--- src/rtl/fpna_cfg_pkg.sv ---
// Shared types and default sizes for the FPNA configuration loader.
// Optional feature macro: CFG_READBACK_EN (readback verify pass).
package fpna_cfg_pkg;

  localparam int unsigned DEF_CHAIN_LEN = 10;
  localparam int unsigned DEF_WORD_W    = 8;

  typedef enum logic [2:0] {
    IDLE,
    FETCH,
    SHIFT,
    VERIFY,
    DONE
  } state_t;

endpackage

--- src/rtl/fpna_cfg_loader_if.sv ---
// Host word stream into the loader: valid/ready handshake plus data.
// Optional feature macro: CFG_READBACK_EN (does not change this interface).
interface fpna_cfg_loader_if
  import fpna_cfg_pkg::*;
#(
  parameter int unsigned WORD_W = DEF_WORD_W
);

  logic [WORD_W-1:0] in_data;
  logic              in_valid;
  logic              in_ready;

  modport master (output in_data, output in_valid, input in_ready);
  modport slave  (input in_data, input in_valid, output in_ready);

endinterface

--- src/rtl/fpna_cfg_piso.sv ---
// Parallel-in serial-out word register with a count of bits left in the word.
// Optional feature macro: CFG_READBACK_EN (does not change this block).
module fpna_cfg_piso #(
  parameter  int unsigned WORD_W = 8,
  localparam int unsigned CNT_W  = $clog2(WORD_W + 1)
) (
  input  logic              clk,
  input  logic              rst_n,
  input  logic              load,
  input  logic              shift,
  input  logic [WORD_W-1:0] load_word,
  input  logic [CNT_W-1:0]  load_cnt,
  output logic              next_bit_c,
  output logic              last_c
);

  logic [WORD_W-1:0] word_q;
  logic [CNT_W-1:0]  cnt_q;

  // Bit that reaches the MSB after one more shift.
  if (WORD_W > 1) begin : g_wide
    assign next_bit_c = word_q[WORD_W-2];
  end else begin : g_narrow
    assign next_bit_c = 1'b0;
  end

  assign last_c = (cnt_q == CNT_W'(1));

  // Load a host word or shift it out MSB first, counting down bits left.
  always_ff @(posedge clk or negedge rst_n) begin
    if (!rst_n) begin
      word_q <= '0;
      cnt_q  <= '0;
    end else if (load) begin
      word_q <= load_word;
      cnt_q  <= load_cnt;
    end else if (shift) begin
      word_q <= word_q << 1;
      cnt_q  <= cnt_q - CNT_W'(1);
    end
  end

endmodule

--- src/rtl/fpna_cfg_loader.sv ---
// Streams host config words into a serial configuration chain, MSB first.
// Optional feature macro: CFG_READBACK_EN -- after shifting, re-sends the
// frame from a history register and flags any bs_out mismatch on err.
module fpna_cfg_loader
  import fpna_cfg_pkg::*;
#(
  parameter int unsigned CHAIN_LEN = DEF_CHAIN_LEN,
  parameter int unsigned WORD_W    = DEF_WORD_W
) (
  input  logic             clk,
  input  logic             rst_n,
  input  logic             start,
  fpna_cfg_loader_if.slave host,
  output logic             cfg_en,
  output logic             cfg_bs,
  input  logic             cfg_ret,
  output logic             busy,
  output logic             done,
  output logic             err
);

  localparam int unsigned FRAME_W = $clog2(CHAIN_LEN + 1);
  localparam int unsigned CNT_W   = $clog2(WORD_W + 1);

  state_t             state_q, state_d;
  logic [FRAME_W-1:0] frame_q, frame_d;
  logic               load, shift, next_bit, word_last;
  logic [CNT_W-1:0]   load_cnt;
  logic               cfg_bs_d;
`ifdef CFG_READBACK_EN
  logic [CHAIN_LEN-1:0] hist_q, hist_d;
  logic                 err_q, err_d;
`endif

  fpna_cfg_piso #(.WORD_W(WORD_W)) u_piso (
    .clk        (clk),
    .rst_n      (rst_n),
    .load       (load),
    .shift      (shift),
    .load_word  (host.in_data),
    .load_cnt   (load_cnt),
    .next_bit_c (next_bit),
    .last_c     (word_last)
  );

  // Next state, counters and the next serial bit.
  always_comb begin
    state_d  = state_q;
    frame_d  = frame_q;
    load     = 1'b0;
    shift    = 1'b0;
    load_cnt = '0;
    cfg_bs_d = 1'b0;
`ifdef CFG_READBACK_EN
    hist_d   = hist_q;
    err_d    = err_q;
`endif
    case (state_q)
      IDLE: begin
        if (start) begin
          state_d = FETCH;
          frame_d = FRAME_W'(CHAIN_LEN);
`ifdef CFG_READBACK_EN
          err_d   = 1'b0;
`endif
        end
      end
      FETCH: begin
        if (host.in_valid && host.in_ready) begin
          load     = 1'b1;
          // The final word may carry more bits than the frame still needs.
          load_cnt = (32'(frame_q) >= WORD_W) ? CNT_W'(WORD_W) : CNT_W'(frame_q);
          cfg_bs_d = host.in_data[WORD_W-1];
          state_d  = SHIFT;
        end
      end
      SHIFT: begin
        shift   = 1'b1;
        frame_d = frame_q - FRAME_W'(1);
`ifdef CFG_READBACK_EN
        hist_d  = {hist_q[CHAIN_LEN-2:0], cfg_bs};
`endif
        if (!word_last) begin
          cfg_bs_d = next_bit;
        end else if (frame_q != FRAME_W'(1)) begin
          state_d = FETCH;
        end else begin
`ifdef CFG_READBACK_EN
          state_d  = VERIFY;
          frame_d  = FRAME_W'(CHAIN_LEN);
          cfg_bs_d = hist_d[CHAIN_LEN-1];
`else
          state_d  = DONE;
`endif
        end
      end
`ifdef CFG_READBACK_EN
      VERIFY: begin
        // Rotating the history re-sends the frame, leaving the chain intact.
        frame_d = frame_q - FRAME_W'(1);
        hist_d  = {hist_q[CHAIN_LEN-2:0], hist_q[CHAIN_LEN-1]};
        if (cfg_ret != cfg_bs) begin
          err_d = 1'b1;
        end
        if (frame_q == FRAME_W'(1)) begin
          state_d = DONE;
        end else begin
          cfg_bs_d = hist_d[CHAIN_LEN-1];
        end
      end
`endif
      DONE:    state_d = IDLE;
      default: state_d = IDLE;
    endcase
  end

  // State, frame counter and registered outputs.
  always_ff @(posedge clk or negedge rst_n) begin
    if (!rst_n) begin
      state_q       <= IDLE;
      frame_q       <= '0;
      host.in_ready <= 1'b0;
      cfg_en        <= 1'b0;
      cfg_bs        <= 1'b0;
      busy          <= 1'b0;
      done          <= 1'b0;
    end else begin
      state_q       <= state_d;
      frame_q       <= frame_d;
      host.in_ready <= (state_d == FETCH);
      cfg_en        <= (state_d == SHIFT) || (state_d == VERIFY);
      cfg_bs        <= cfg_bs_d;
      busy          <= (state_d == FETCH) || (state_d == SHIFT) || (state_d == VERIFY);
      done          <= (state_d == DONE);
    end
  end

`ifdef CFG_READBACK_EN
  // History of sent bits and sticky readback error.
  always_ff @(posedge clk or negedge rst_n) begin
    if (!rst_n) begin
      hist_q <= '0;
      err_q  <= 1'b0;
    end else begin
      hist_q <= hist_d;
      err_q  <= err_d;
    end
  end

  assign err = err_q;
`else
  logic unused_ret;
  assign unused_ret = cfg_ret;
  assign err        = 1'b0;
`endif

endmodule

--- src/flat_wrapper.sv ---
// flat-port wrapper written by rule: the top's interface ports become plain ports
module fpna_cfg_loader_flat import fpna_cfg_pkg::*;
#(
  parameter int unsigned CHAIN_LEN = DEF_CHAIN_LEN,
  parameter int unsigned WORD_W    = DEF_WORD_W
)
  (clk, rst_n, start, cfg_en, cfg_bs, cfg_ret, busy, done, err, host_in_data, host_in_valid, host_in_ready);
  fpna_cfg_loader_if #(.WORD_W(WORD_W)) host_i ();
  input  logic clk;
  input  logic rst_n;
  input  logic start;
  output logic cfg_en;
  output logic cfg_bs;
  input  logic cfg_ret;
  output logic busy;
  output logic done;
  output logic err;
  input wire logic [$bits(host_i.in_data)-1:0] host_in_data;
  input wire logic [$bits(host_i.in_valid)-1:0] host_in_valid;
  output wire logic [$bits(host_i.in_ready)-1:0] host_in_ready;
  assign host_i.in_data = host_in_data;
  assign host_i.in_valid = host_in_valid;
  assign host_in_ready = host_i.in_ready;
  fpna_cfg_loader #(.CHAIN_LEN(CHAIN_LEN), .WORD_W(WORD_W)) u_core (.clk(clk), .rst_n(rst_n), .start(start), .host(host_i), .cfg_en(cfg_en), .cfg_bs(cfg_bs), .cfg_ret(cfg_ret), .busy(busy), .done(done), .err(err));
endmodule
--- config.mk ---
export PLATFORM = asap7
export DESIGN_NAME = fpna_cfg_loader_flat
export DESIGN_NICKNAME = d
export VERILOG_FILES = /design/src/rtl/fpna_cfg_pkg.sv /design/src/rtl/fpna_cfg_loader_if.sv /design/src/rtl/fpna_cfg_piso.sv /design/src/rtl/fpna_cfg_loader.sv /design/src/flat_wrapper.sv
export SDC_FILE = /design/constraint.sdc
export NUM_CORES = 1
export LEC_CHECK = 0
export BUFFER_PORTS_ARGS = -buffer_cell BUFx3_ASAP7_75t_R
export CAP_MARGIN = 20
export CORE_ASPECT_RATIO = 1.5
export CORE_MARGIN = 1.2
export CORE_UTILIZATION = 52
export CORNER = BC
export CTS_BUF_LIST = BUFx8_ASAP7_75t_R
export DETAILED_ROUTE_END_ITERATION = 16
export PLACE_DENSITY = 0.76
export REMOVE_ABC_BUFFERS = 1
export SYNTH_ARGS = -nofsm -noshare
export SYNTH_HDL_FRONTEND = slang
export SYNTH_SLANG_ARGS = --single-unit
--- constraint.sdc ---
# times in ps, capacitances in fF
create_clock -name clk -period 160 [get_ports clk]
set_input_delay 16 -clock clk [delete_from_list [all_inputs] [get_ports clk]]
set_output_delay 16 -clock clk [all_outputs]
set_load 5 [all_outputs]
; Yosys cells after proc, flatten, opt, wreduce, memory -nomap -nowiden
; Index checks and enable logic that the tools add are counted.
[totals]
reg_bits = 23
inputBits = 13
output_inout_bits = 6
[classes]
n_addsub = 2
n_reduce_logical = 8
n_lt_le_gt_ge = 1
eq_ne = 9
n_mux = 20
[ops]
columns = operator, count
row1 = 2-to-1 mux 4 bit, 6
row2 = 2-to-1 mux 7 bit, 2
row3 = 2-to-1 mux 3 bit, 4
row4 = "equality test 3 x 2 -> 1 bit, second input constant", 3
row5 = case mux 3 bit (3 select lines), 1
row6 = case mux 4 bit (2 select lines), 1
row7 = "subtractor 4 x 1 -> 4 bit, second input constant", 2
row8 = "equality test 3 x 1 -> 1 bit, second input constant", 2
row9 = 2-to-1 mux 1 bit, 5
row10 = "equality test 4 x 1 -> 1 bit, second input constant", 1
row11 = "greater-or-equal comparator 4 bit, second input constant", 1
row12 = "inequality test 4 x 1 -> 1 bit, second input constant", 1
row13 = nonzero test 2 bit, 2
row14 = "equality test 3 bit, second input constant", 1
row15 = logical NOT 3 bit, 1
row16 = logical OR 1 bit, 3
row17 = "inequality test 2 bit, second input constant", 1
row18 = case mux 1 bit (2 select lines), 1
row19 = AND reduction 2 bit, 1
row20 = logical AND 1 bit, 1

; Logic depth before layout (Yosys ltp)
; Gate-level depths: netlist of run 1.
[logic_depth]
ltp_word = 7
ltp_mapped = 5

; Cells and area by module
; Synthesis of run 1 repeated with hierarchy kept, for this count alone.
[hier_totals]
hier_cells = 116
hier_area_um2 = 16.607
[modules_own_cells]
columns = mod, cells_each, n_inst, area_per_inst_um2, seq_area_each_um2
row1 = fpna_cfg_piso, 60, 1, 8.879, 4.170
row2 = fpna_cfg_loader, 56, 1, 7.727, 3.412

; Worst setup path after synthesis of run 1
; OpenSTA, ideal clock, no wires.
[synth_timing]
path_type = reg-to-reg
startpoint = register u_core.state_q[0]
endpoint = register u_core.u_piso.cnt_q[1]
path_stages_with_launch = 6
setup_ps = 14.6
n_path_buf = 1
period_less_slack_ps = 173.5
arrival_time_ps = 158.9
slack_ps = -13.5
path_cell_list = DFFASRHQNx1 INVx4 AND4x2 BUFx6f AND3x1 AO21x2
[synth_via]
elab_chain_len = 3
[synth_lines]
columns = item, line
row1 = "start, declared", fpna_cfg_loader.sv:25  ; state_t state_q, state_d;
row2 = "start signal, assigned", fpna_cfg_loader.sv:128  ; state_q <= state_d;
row3 = equality test 3 x 1 -> 1 bit / equality test 3 x 2 -> 1 bit (equally long branches), fpna_cfg_loader.sv:58  ; case (state_q)
row4 = 2-to-1 mux 4 bit / 2-to-1 mux 1 bit (equally long branches), fpna_cfg_loader.sv:58
row5 = 2-to-1 mux 4 bit / nonzero test 2 bit (equally long branches), -
row6 = "end signal, assigned", fpna_cfg_piso.sv:36  ; cnt_q <= load_cnt;
row7 = "end signal, assigned", fpna_cfg_piso.sv:39  ; cnt_q <= cnt_q - CNT_W'(1);
row8 = "end, declared", fpna_cfg_piso.sv:18  ; logic [CNT_W-1:0] cnt_q;
; Parallel ways exist; a longest one is shown, timed or not.
; A chain may end at the register's enable or synchronous reset.

; Final worst setup path of run 1
[layout_timing]
startpoint = register u_core.state_q[0]
endpoint = register u_core.u_piso.cnt_q[0]
; Same word-level chain as after synthesis.

==> run_results.csv, run 1 <==
group,metric,value,unit
clock_network,cts_tree,"done",
timing,setup_viol,0,
floorplanning,io_pins,19,
setup_path,cpPeakStageDelay,43,ps
yosys,ys_seq_area_share,48.69,%
timing,rsz0062_at_grt,"yes",
timing,finalMaxSlewViolations,0,
place,dp_slack,-0.09201,ps
setup_path,path_delay_family,"flip-flops",
yosys,synth_xor_area_share,1.030,%
setup_path,crit_type,"flip-flop to flip-flop",
setup_path,crit_slowest_cell,"DFFASRHQNx1",
floorplanning,die_w,6.868,um
global_route,grt_max_degree,21,
yosys,synth_area,15.57,um2
floorplanning,start_util,54.94,%
clock_network,clock_sinks,20,
timing,timing.hold.ws,5.381,ps
yosys,synth-compound-area-share,24.06,%
setup_path,crit_fanout,7,
route,wire_per_inst,1.415,um
timing,hold_viol,0,
global_route,gr-total-overflow,0,
finish,fin_area,21.48,um2
global_route,grt_pass1_vias,1196,
floorplanning,dieArea,62.51,um2
yosys,synthSimpleGateAreaFrac,16.10,%
clock_network,clk_pin_slew,11,ps
setup_path,crit_path_frequent_cell,"BUFx6f",
route,ant_nets,0,
finish,final_nets,178,
floorplanning,die_h,9.102,um
floorplanning,core_region_area,28.34,um2
clock_network,cts_root_buf,"BUFx8",
finish,drive_gt1_share,39.02,%
setup_path,crit_path_end_kind,"flip-flop",
clock_network,htree_levels,1,
pwr,p_per_area,51320,mW/mm2
timing,max_freq,6272,MHz
clock_network,cts_buffers,3,
route,finalWirelength,300,um
flow_run,maxCapViolCount,0,
route,firstDrtPassIters,2,
setup_path,crit_chain,"BUFx6f, INVx4, AND4x2, BUFx6f, AO32x1, AO21x1",
place,place.gp.congestion,0.4897,
route,drt_iter0_drc,23,
timing,fin_skew,1.491,ps
setup_path,rrSetupSlack,0.6,ps
global_route,grt_usage,6.496,%
route,via_per_inst,5.575,
finish,final_core_util,75.77,%
place,numPortBuffers,16,
min_path,worstHoldPathType,"input port to flip-flop",
route,vias,1182,
yosys,synth-seq-cells,20,
setup_path,crit_path_start_kind,"flip-flop",
yosys,synthCells,107,
status,status,"completed",
finish,area_delta_synth_final,37.92,%
timing,timing.final.crit_share,99.65,%
floorplanning,rows,24,
timing,fin_ws,0.5571,ps
timing,period_needed,159.4,ps
yosys,synth_comb_area_leader,"compound AO/OA/AOI/OAI gates",
yosys,netlist-cell-type-count,33,
timing,setup_tns,0,ps
clock_network,worstSkewPairLatency,34,ps
place,dp_hpwl,236.2,um
place,post_dp_cell_area,20.30,um2
setup_path,path_buf_inv,3,
timing,slew_headroom,79.88,%
clock_network,clockBufferDepth,2,
global_route,grt_pass1_wl,520,um
timing,tightest_slew,64.38,ps
yosys,ys_warn_count,1,
setup_path,cp.required,181,ps
setup_path,worstPathArrival,180,ps
pwr,leakage,10.73,nW
pwr,ir_worst_vdd,0.01396,V
finish,antennaDiodeCount,0,
route,drc_errors,0,
yosys,synth_fa_ha_area_share,0,%
yosys,postSynthAreaPerCell,0.1455,um2
area by class of cell:
class / instances / area [um2]
clock buffer: 4 / 0.6998
timing repair buffer: 38 / 3.441
sequential: 20 / 7.582
fill: 153 / 6.867
tie: 21 / 0.9185
tap: 48 / 1.400
multi-input combinational: 59 / 6.415
inverter: 22 / 1.021
worst paths after layout:
check                      depth (start not counted)                      end              start
hold reg to reg                                    1        u_core.frame_q[0]  u_core.frame_q[0]
min in group asynchronous                          3  u_core.u_piso.word_q[6]              rst_n
max in group asynchronous                          3        u_core.frame_q[3]              rst_n
setup / recovery                                   6   u_core.u_piso.cnt_q[0]  u_core.state_q[0]
setup reg to reg                                   6   u_core.u_piso.cnt_q[0]  u_core.state_q[0]
hold / removal                                     3  u_core.u_piso.word_q[6]    host_in_data[6]
layout by cell type (no fill, tap or decap), types with 2 or more instances in the layout:
| cell | n |
|---|---|
| NAND2x1 | 2 |
| OR2x2 | 2 |
| AO32x1 | 3 |
| BUFx6f | 3 |
| AND3x1 | 3 |
| BUFx3 | 31 |
| AND2x2 | 2 |
| AO22x1 | 6 |
| AND4x2 | 2 |
| OA21x2 | 2 |
| BUFx8 | 4 |
| OR3x1 | 3 |
| NOR2x1 | 3 |
| AO21x1 | 9 |
| TIEHIx1 | 20 |
| INVx1 | 20 |
| AND4x1 | 4 |
| OA211x2 | 3 |
| AO21x2 | 2 |
| BUFx2 | 4 |
| DFFASRHQNx1 | 20 |
| OAI21x1 | 3 |
flip-flops by register name (all words and copies together) (netlist names):
| register | count |
|---|---|
| u_core.cfg_bs | 1 |
| u_core.state_q | 3 |
| u_core.frame_q | 4 |
| u_core.busy | 1 |
| u_core.u_piso.cnt_q | 4 |
| u_core.u_piso.word_q | 7 |
logic make-up after synthesis:
| kind of cell | Yosys count |
|---|---|
| XOR/XNOR | 1 |
| buffers and inverters | 26 |
| other | 2 |
| flip-flops | 20 |
| AO/OA/AOI/OAI | 33 |
| AND/OR/NAND/NOR | 25 |
where the power goes:
group          internal [mW]  switching (mW)
Clock                  0.113          0.0609
Combinational          0.300           0.275
Sequential             0.295          0.0593
timing repair:
item	4_1_cts	5_1_grt
hold buffers	4	0
hold endpoints to repair	22	0
pin swaps	4	3
setup buffers	0	2
resized for setup	0	1
endpoints found under the setup margin	2	9
worst min-delay path: stages:
cell and delay [ps]:
BUFx3 10, AO22x1 13, AO21x1 12
synthesized netlist by cell type:
cell	number	area, um2
INVx1	21	0.9185
DFFASRHQNx1	20	7.582
AO21x1	9	0.7873
AO22x1	6	0.7873
AND4x1	4	0.4082
AND3x1	3	0.2624
AO32x1	3	0.3499
NOR2x1	3	0.2624
OA211x2	3	0.3499
OAI21x1	3	0.3499
OR3x1	3	0.2624
AND2x2	2	0.1750
AND4x2	2	0.2333
AO21x2	2	0.2041
BUFx6f	2	0.2916
NAND2x1	2	0.1750
OA21x2	2	0.2041
OR2x2	2	0.1750
AO221x2	1	0.1604
AO22x2	1	0.1458
AO33x2	1	0.1458
AOI21x1	1	0.1166
BUFx2	1	0.07290
BUFx5	1	0.1166
INVx4	1	0.08748
NAND2x2	1	0.1458
NAND3x1	1	0.1604
NOR2x2	1	0.1458
OAI22x1	1	0.1458
OR3x2	1	0.1021
TIEHIx1	1	0.04374
TIELOx1	1	0.04374
XOR2x2	1	0.1604
through the flow:
stage          power [mW]  instances
2_1_floorplan      0.7434        122
3_3_place_gp       0.9027        202
3_5_place_dp       0.9124        202
4_1_cts             1.089        210
5_1_grt             1.141        212
6_report            1.102        212
metal layers:
layer | track usage [%] | vias to the layer above | wire length [um] | part of all wire (%)
M1 | - | 460 | - | -
M2 | 11.69 | 644 | 103 | 34
M3 | 15.40 | 63 | 167 | 56
M4 | 1.615 | 15 | 16 | 5.3
M5 | 2.573 | 0 | 13 | 4.3
M6 | 0 | 0 | 0 | 0
M7 | 0 | - | 0 | 0
Note: power is estimated with default switching activity, not from simulation.
==> run 2, diff against run 1 <==
==> constraint.sdc (replaced) <==
# times in ps, capacitances in fF
create_clock -name clk -period 160 [get_ports clk]
set_input_delay 8 -clock clk [delete_from_list [all_inputs] [get_ports clk]]
set_output_delay 8 -clock clk [all_outputs]
set_load 5 [all_outputs]
==> run_results.csv, run 2 (same netlist as run 1, synthesis figures left out) <==
group,metric,value,unit
finish,fin_cells,222,
setup_path,cp.required,180,ps
setup_path,r2r_start,"u_core.state_q[0]",
setup_path,crit_path_end_kind,"flip-flop",
clock_network,worstSkewPairLatency,34,ps
pwr,ir_worst_vdd,0.01345,V
floorplanning,io_pins,19,
timing,max_freq,6276,MHz
route,via_per_inst,5.554,
timing,timing.hold.ws,0.2848,ps
finish,drive_gt1_share,43.10,%
global_route,grt_usage,6.484,%
route,drt_iter0_drc,37,
setup_path,crit_path_start_kind,"flip-flop",
global_route,grt_pass1_vias,1215,
timing,finalMaxSlewViolations,0,
finish,final_core_util,78.65,%
place,post-place-cells,201,
clock_network,clk_pin_slew,12,ps
route,finalWirelength,309,um
timing,hold_viol,0,
setup_path,crit_start,"u_core.state_q[0]",
finish,largest_reg_flops,7,
timing,setup_tns,0,ps
min_path,worstHoldPathType,"input port to flip-flop",
setup_path,crit_fanout,7,
pwr,leakage,11.33,nW
clock_network,cts_buffers,3,
floorplanning,die_h,9.102,um
status,status,"completed",
floorplanning,dieArea,62.51,um2
finish,multi_input_area,6.474,um2
clock_network,cts_tree,"done",
finish,final_cell_mix,"33 x BUFx3, 20 x INVx1, 20 x DFFASRHQNx1, 20 x TIEHIx1, 12 x BUFx2",
finish,regMostFlops,"u_core.u_piso.word_q",
timing,slew_headroom,80.10,%
clock_network,clock_sinks,20,
place,place.gp.congestion,0.4953,
place,dp_hpwl,218.3,um
route,wire_per_inst,1.392,um
timing,period_needed,159.3,ps
route,firstDrtPassIters,2,
clock_network,cts_root_buf,"BUFx8",
finish,area_delta_synth_final,43.17,%
floorplanning,core_region_area,28.34,um2
clock_network,clockBufferDepth,2,
timing,tightest_slew,63.67,ps
setup_path,worstPathArrival,180,ps
clock_network,htree_levels,1,
finish,seq_area,7.582,um2
timing,fin_skew,1.840,ps
timing,setup_viol,0,
timing,timing.final.crit_share,99.59,%
timing,rsz0062_at_grt,"yes",
setup_path,crit_type,"flip-flop to flip-flop",
route,ant_nets,0,
global_route,grt_pass1_wl,517,um
global_route,gr-total-overflow,0,
pwr,total_power,1.115,mW
floorplanning,rows,24,
floorplanning,die_w,6.868,um
place,numPortBuffers,16,
finish,antennaDiodeCount,0,
flow_run,maxCapViolCount,0,
finish,num-fill-cells,129,
min_path,hold_start,"start",
pwr,p_per_area,50030,mW/mm2
finish,reg.largest.list,"u_core.u_piso.word_q x7, u_core.frame_q x4, u_core.u_piso.cnt_q x4",
floorplanning,start_util,54.94,%
route,drc_errors,0,
finish,final_nets,188,
finish,final_common_cell,"BUFx3",
global_route,grt_max_degree,21,
route,vias,1233,
## run 2: cell types whose count changed in the layout (fill, tap and decap cells not counted)
cell,change
BUFx2,+8
BUFx3,+2
NOR2x1,-1
NOR2x2,+1
## run 2: power breakdown
group          switching (mW)  internal [mW]
combinational           0.280          0.310
sequential             0.0577          0.295
clock                  0.0605          0.113
total                   0.398          0.717
## run 2: metrics by stage
step / area, um2 / worst slack [ps]
final: 22.29 / 0.6546
after global routing: 22.29 / -1.437
after CTS: 21.97 / -3.552
after detailed placement: 20.15 / -2.041
after global placement: 20.15 / -1.005
after floorplan: 15.92 / -17.68
## run 2: layout make-up
type                       count  share of cell area (%)
clock buffer                   4                   3.139
inverter                      22                   4.578
tie                           21                   4.120
multi-input combinational     59                   29.04
sequential                    20                   34.01
tap                           48                   6.279
timing repair buffer          48                   18.84
## run 2: worst paths after layout
| path | endpoint | slack, ps | depth (start not counted) |
|---|---|---|---|
| worst max-delay path | u_core.u_piso.cnt_q[0] | 0.7 | 6 |
| worst min-delay path | u_core.frame_q[0] | 0.3 | 3 |
| worst max register to register | u_core.u_piso.cnt_q[0] | 0.7 | 6 |
| worst min register to register | u_core.frame_q[0] | 41 | 1 |
| max in group asynchronous | u_core.frame_q[3] | 143 | 3 |
| min in group asynchronous | u_core.frame_q[2] | 4 | 3 |
## run 2: per-layer routing
layer	wire length, um	track usage (%)	vias to the layer above
M7	0	0	-
M6	0	0	0
M2	100	11.27	679
M1	-	-	480
M4	16	1.292	16
M3	172	15.09	58
M5	20	3.755	0
## run 2: worst max-delay path: stages, from the launching register on
cell and delay, ps:
DFFASRHQNx1 38, BUFx3 19, INVx4 6, AND4x2 31, BUFx6f 17, AO32x1 18, AO21x1 13
## run 2: what timing repair did
action                                  4_1_cts  5_1_grt
hold buffers                                 12        0
pin swaps                                     6        1
resized for setup                             2        1
gates cloned                                  0        0
hold endpoints to repair                     28        0
endpoints found under the setup margin        8       12
setup buffers                                 2        3
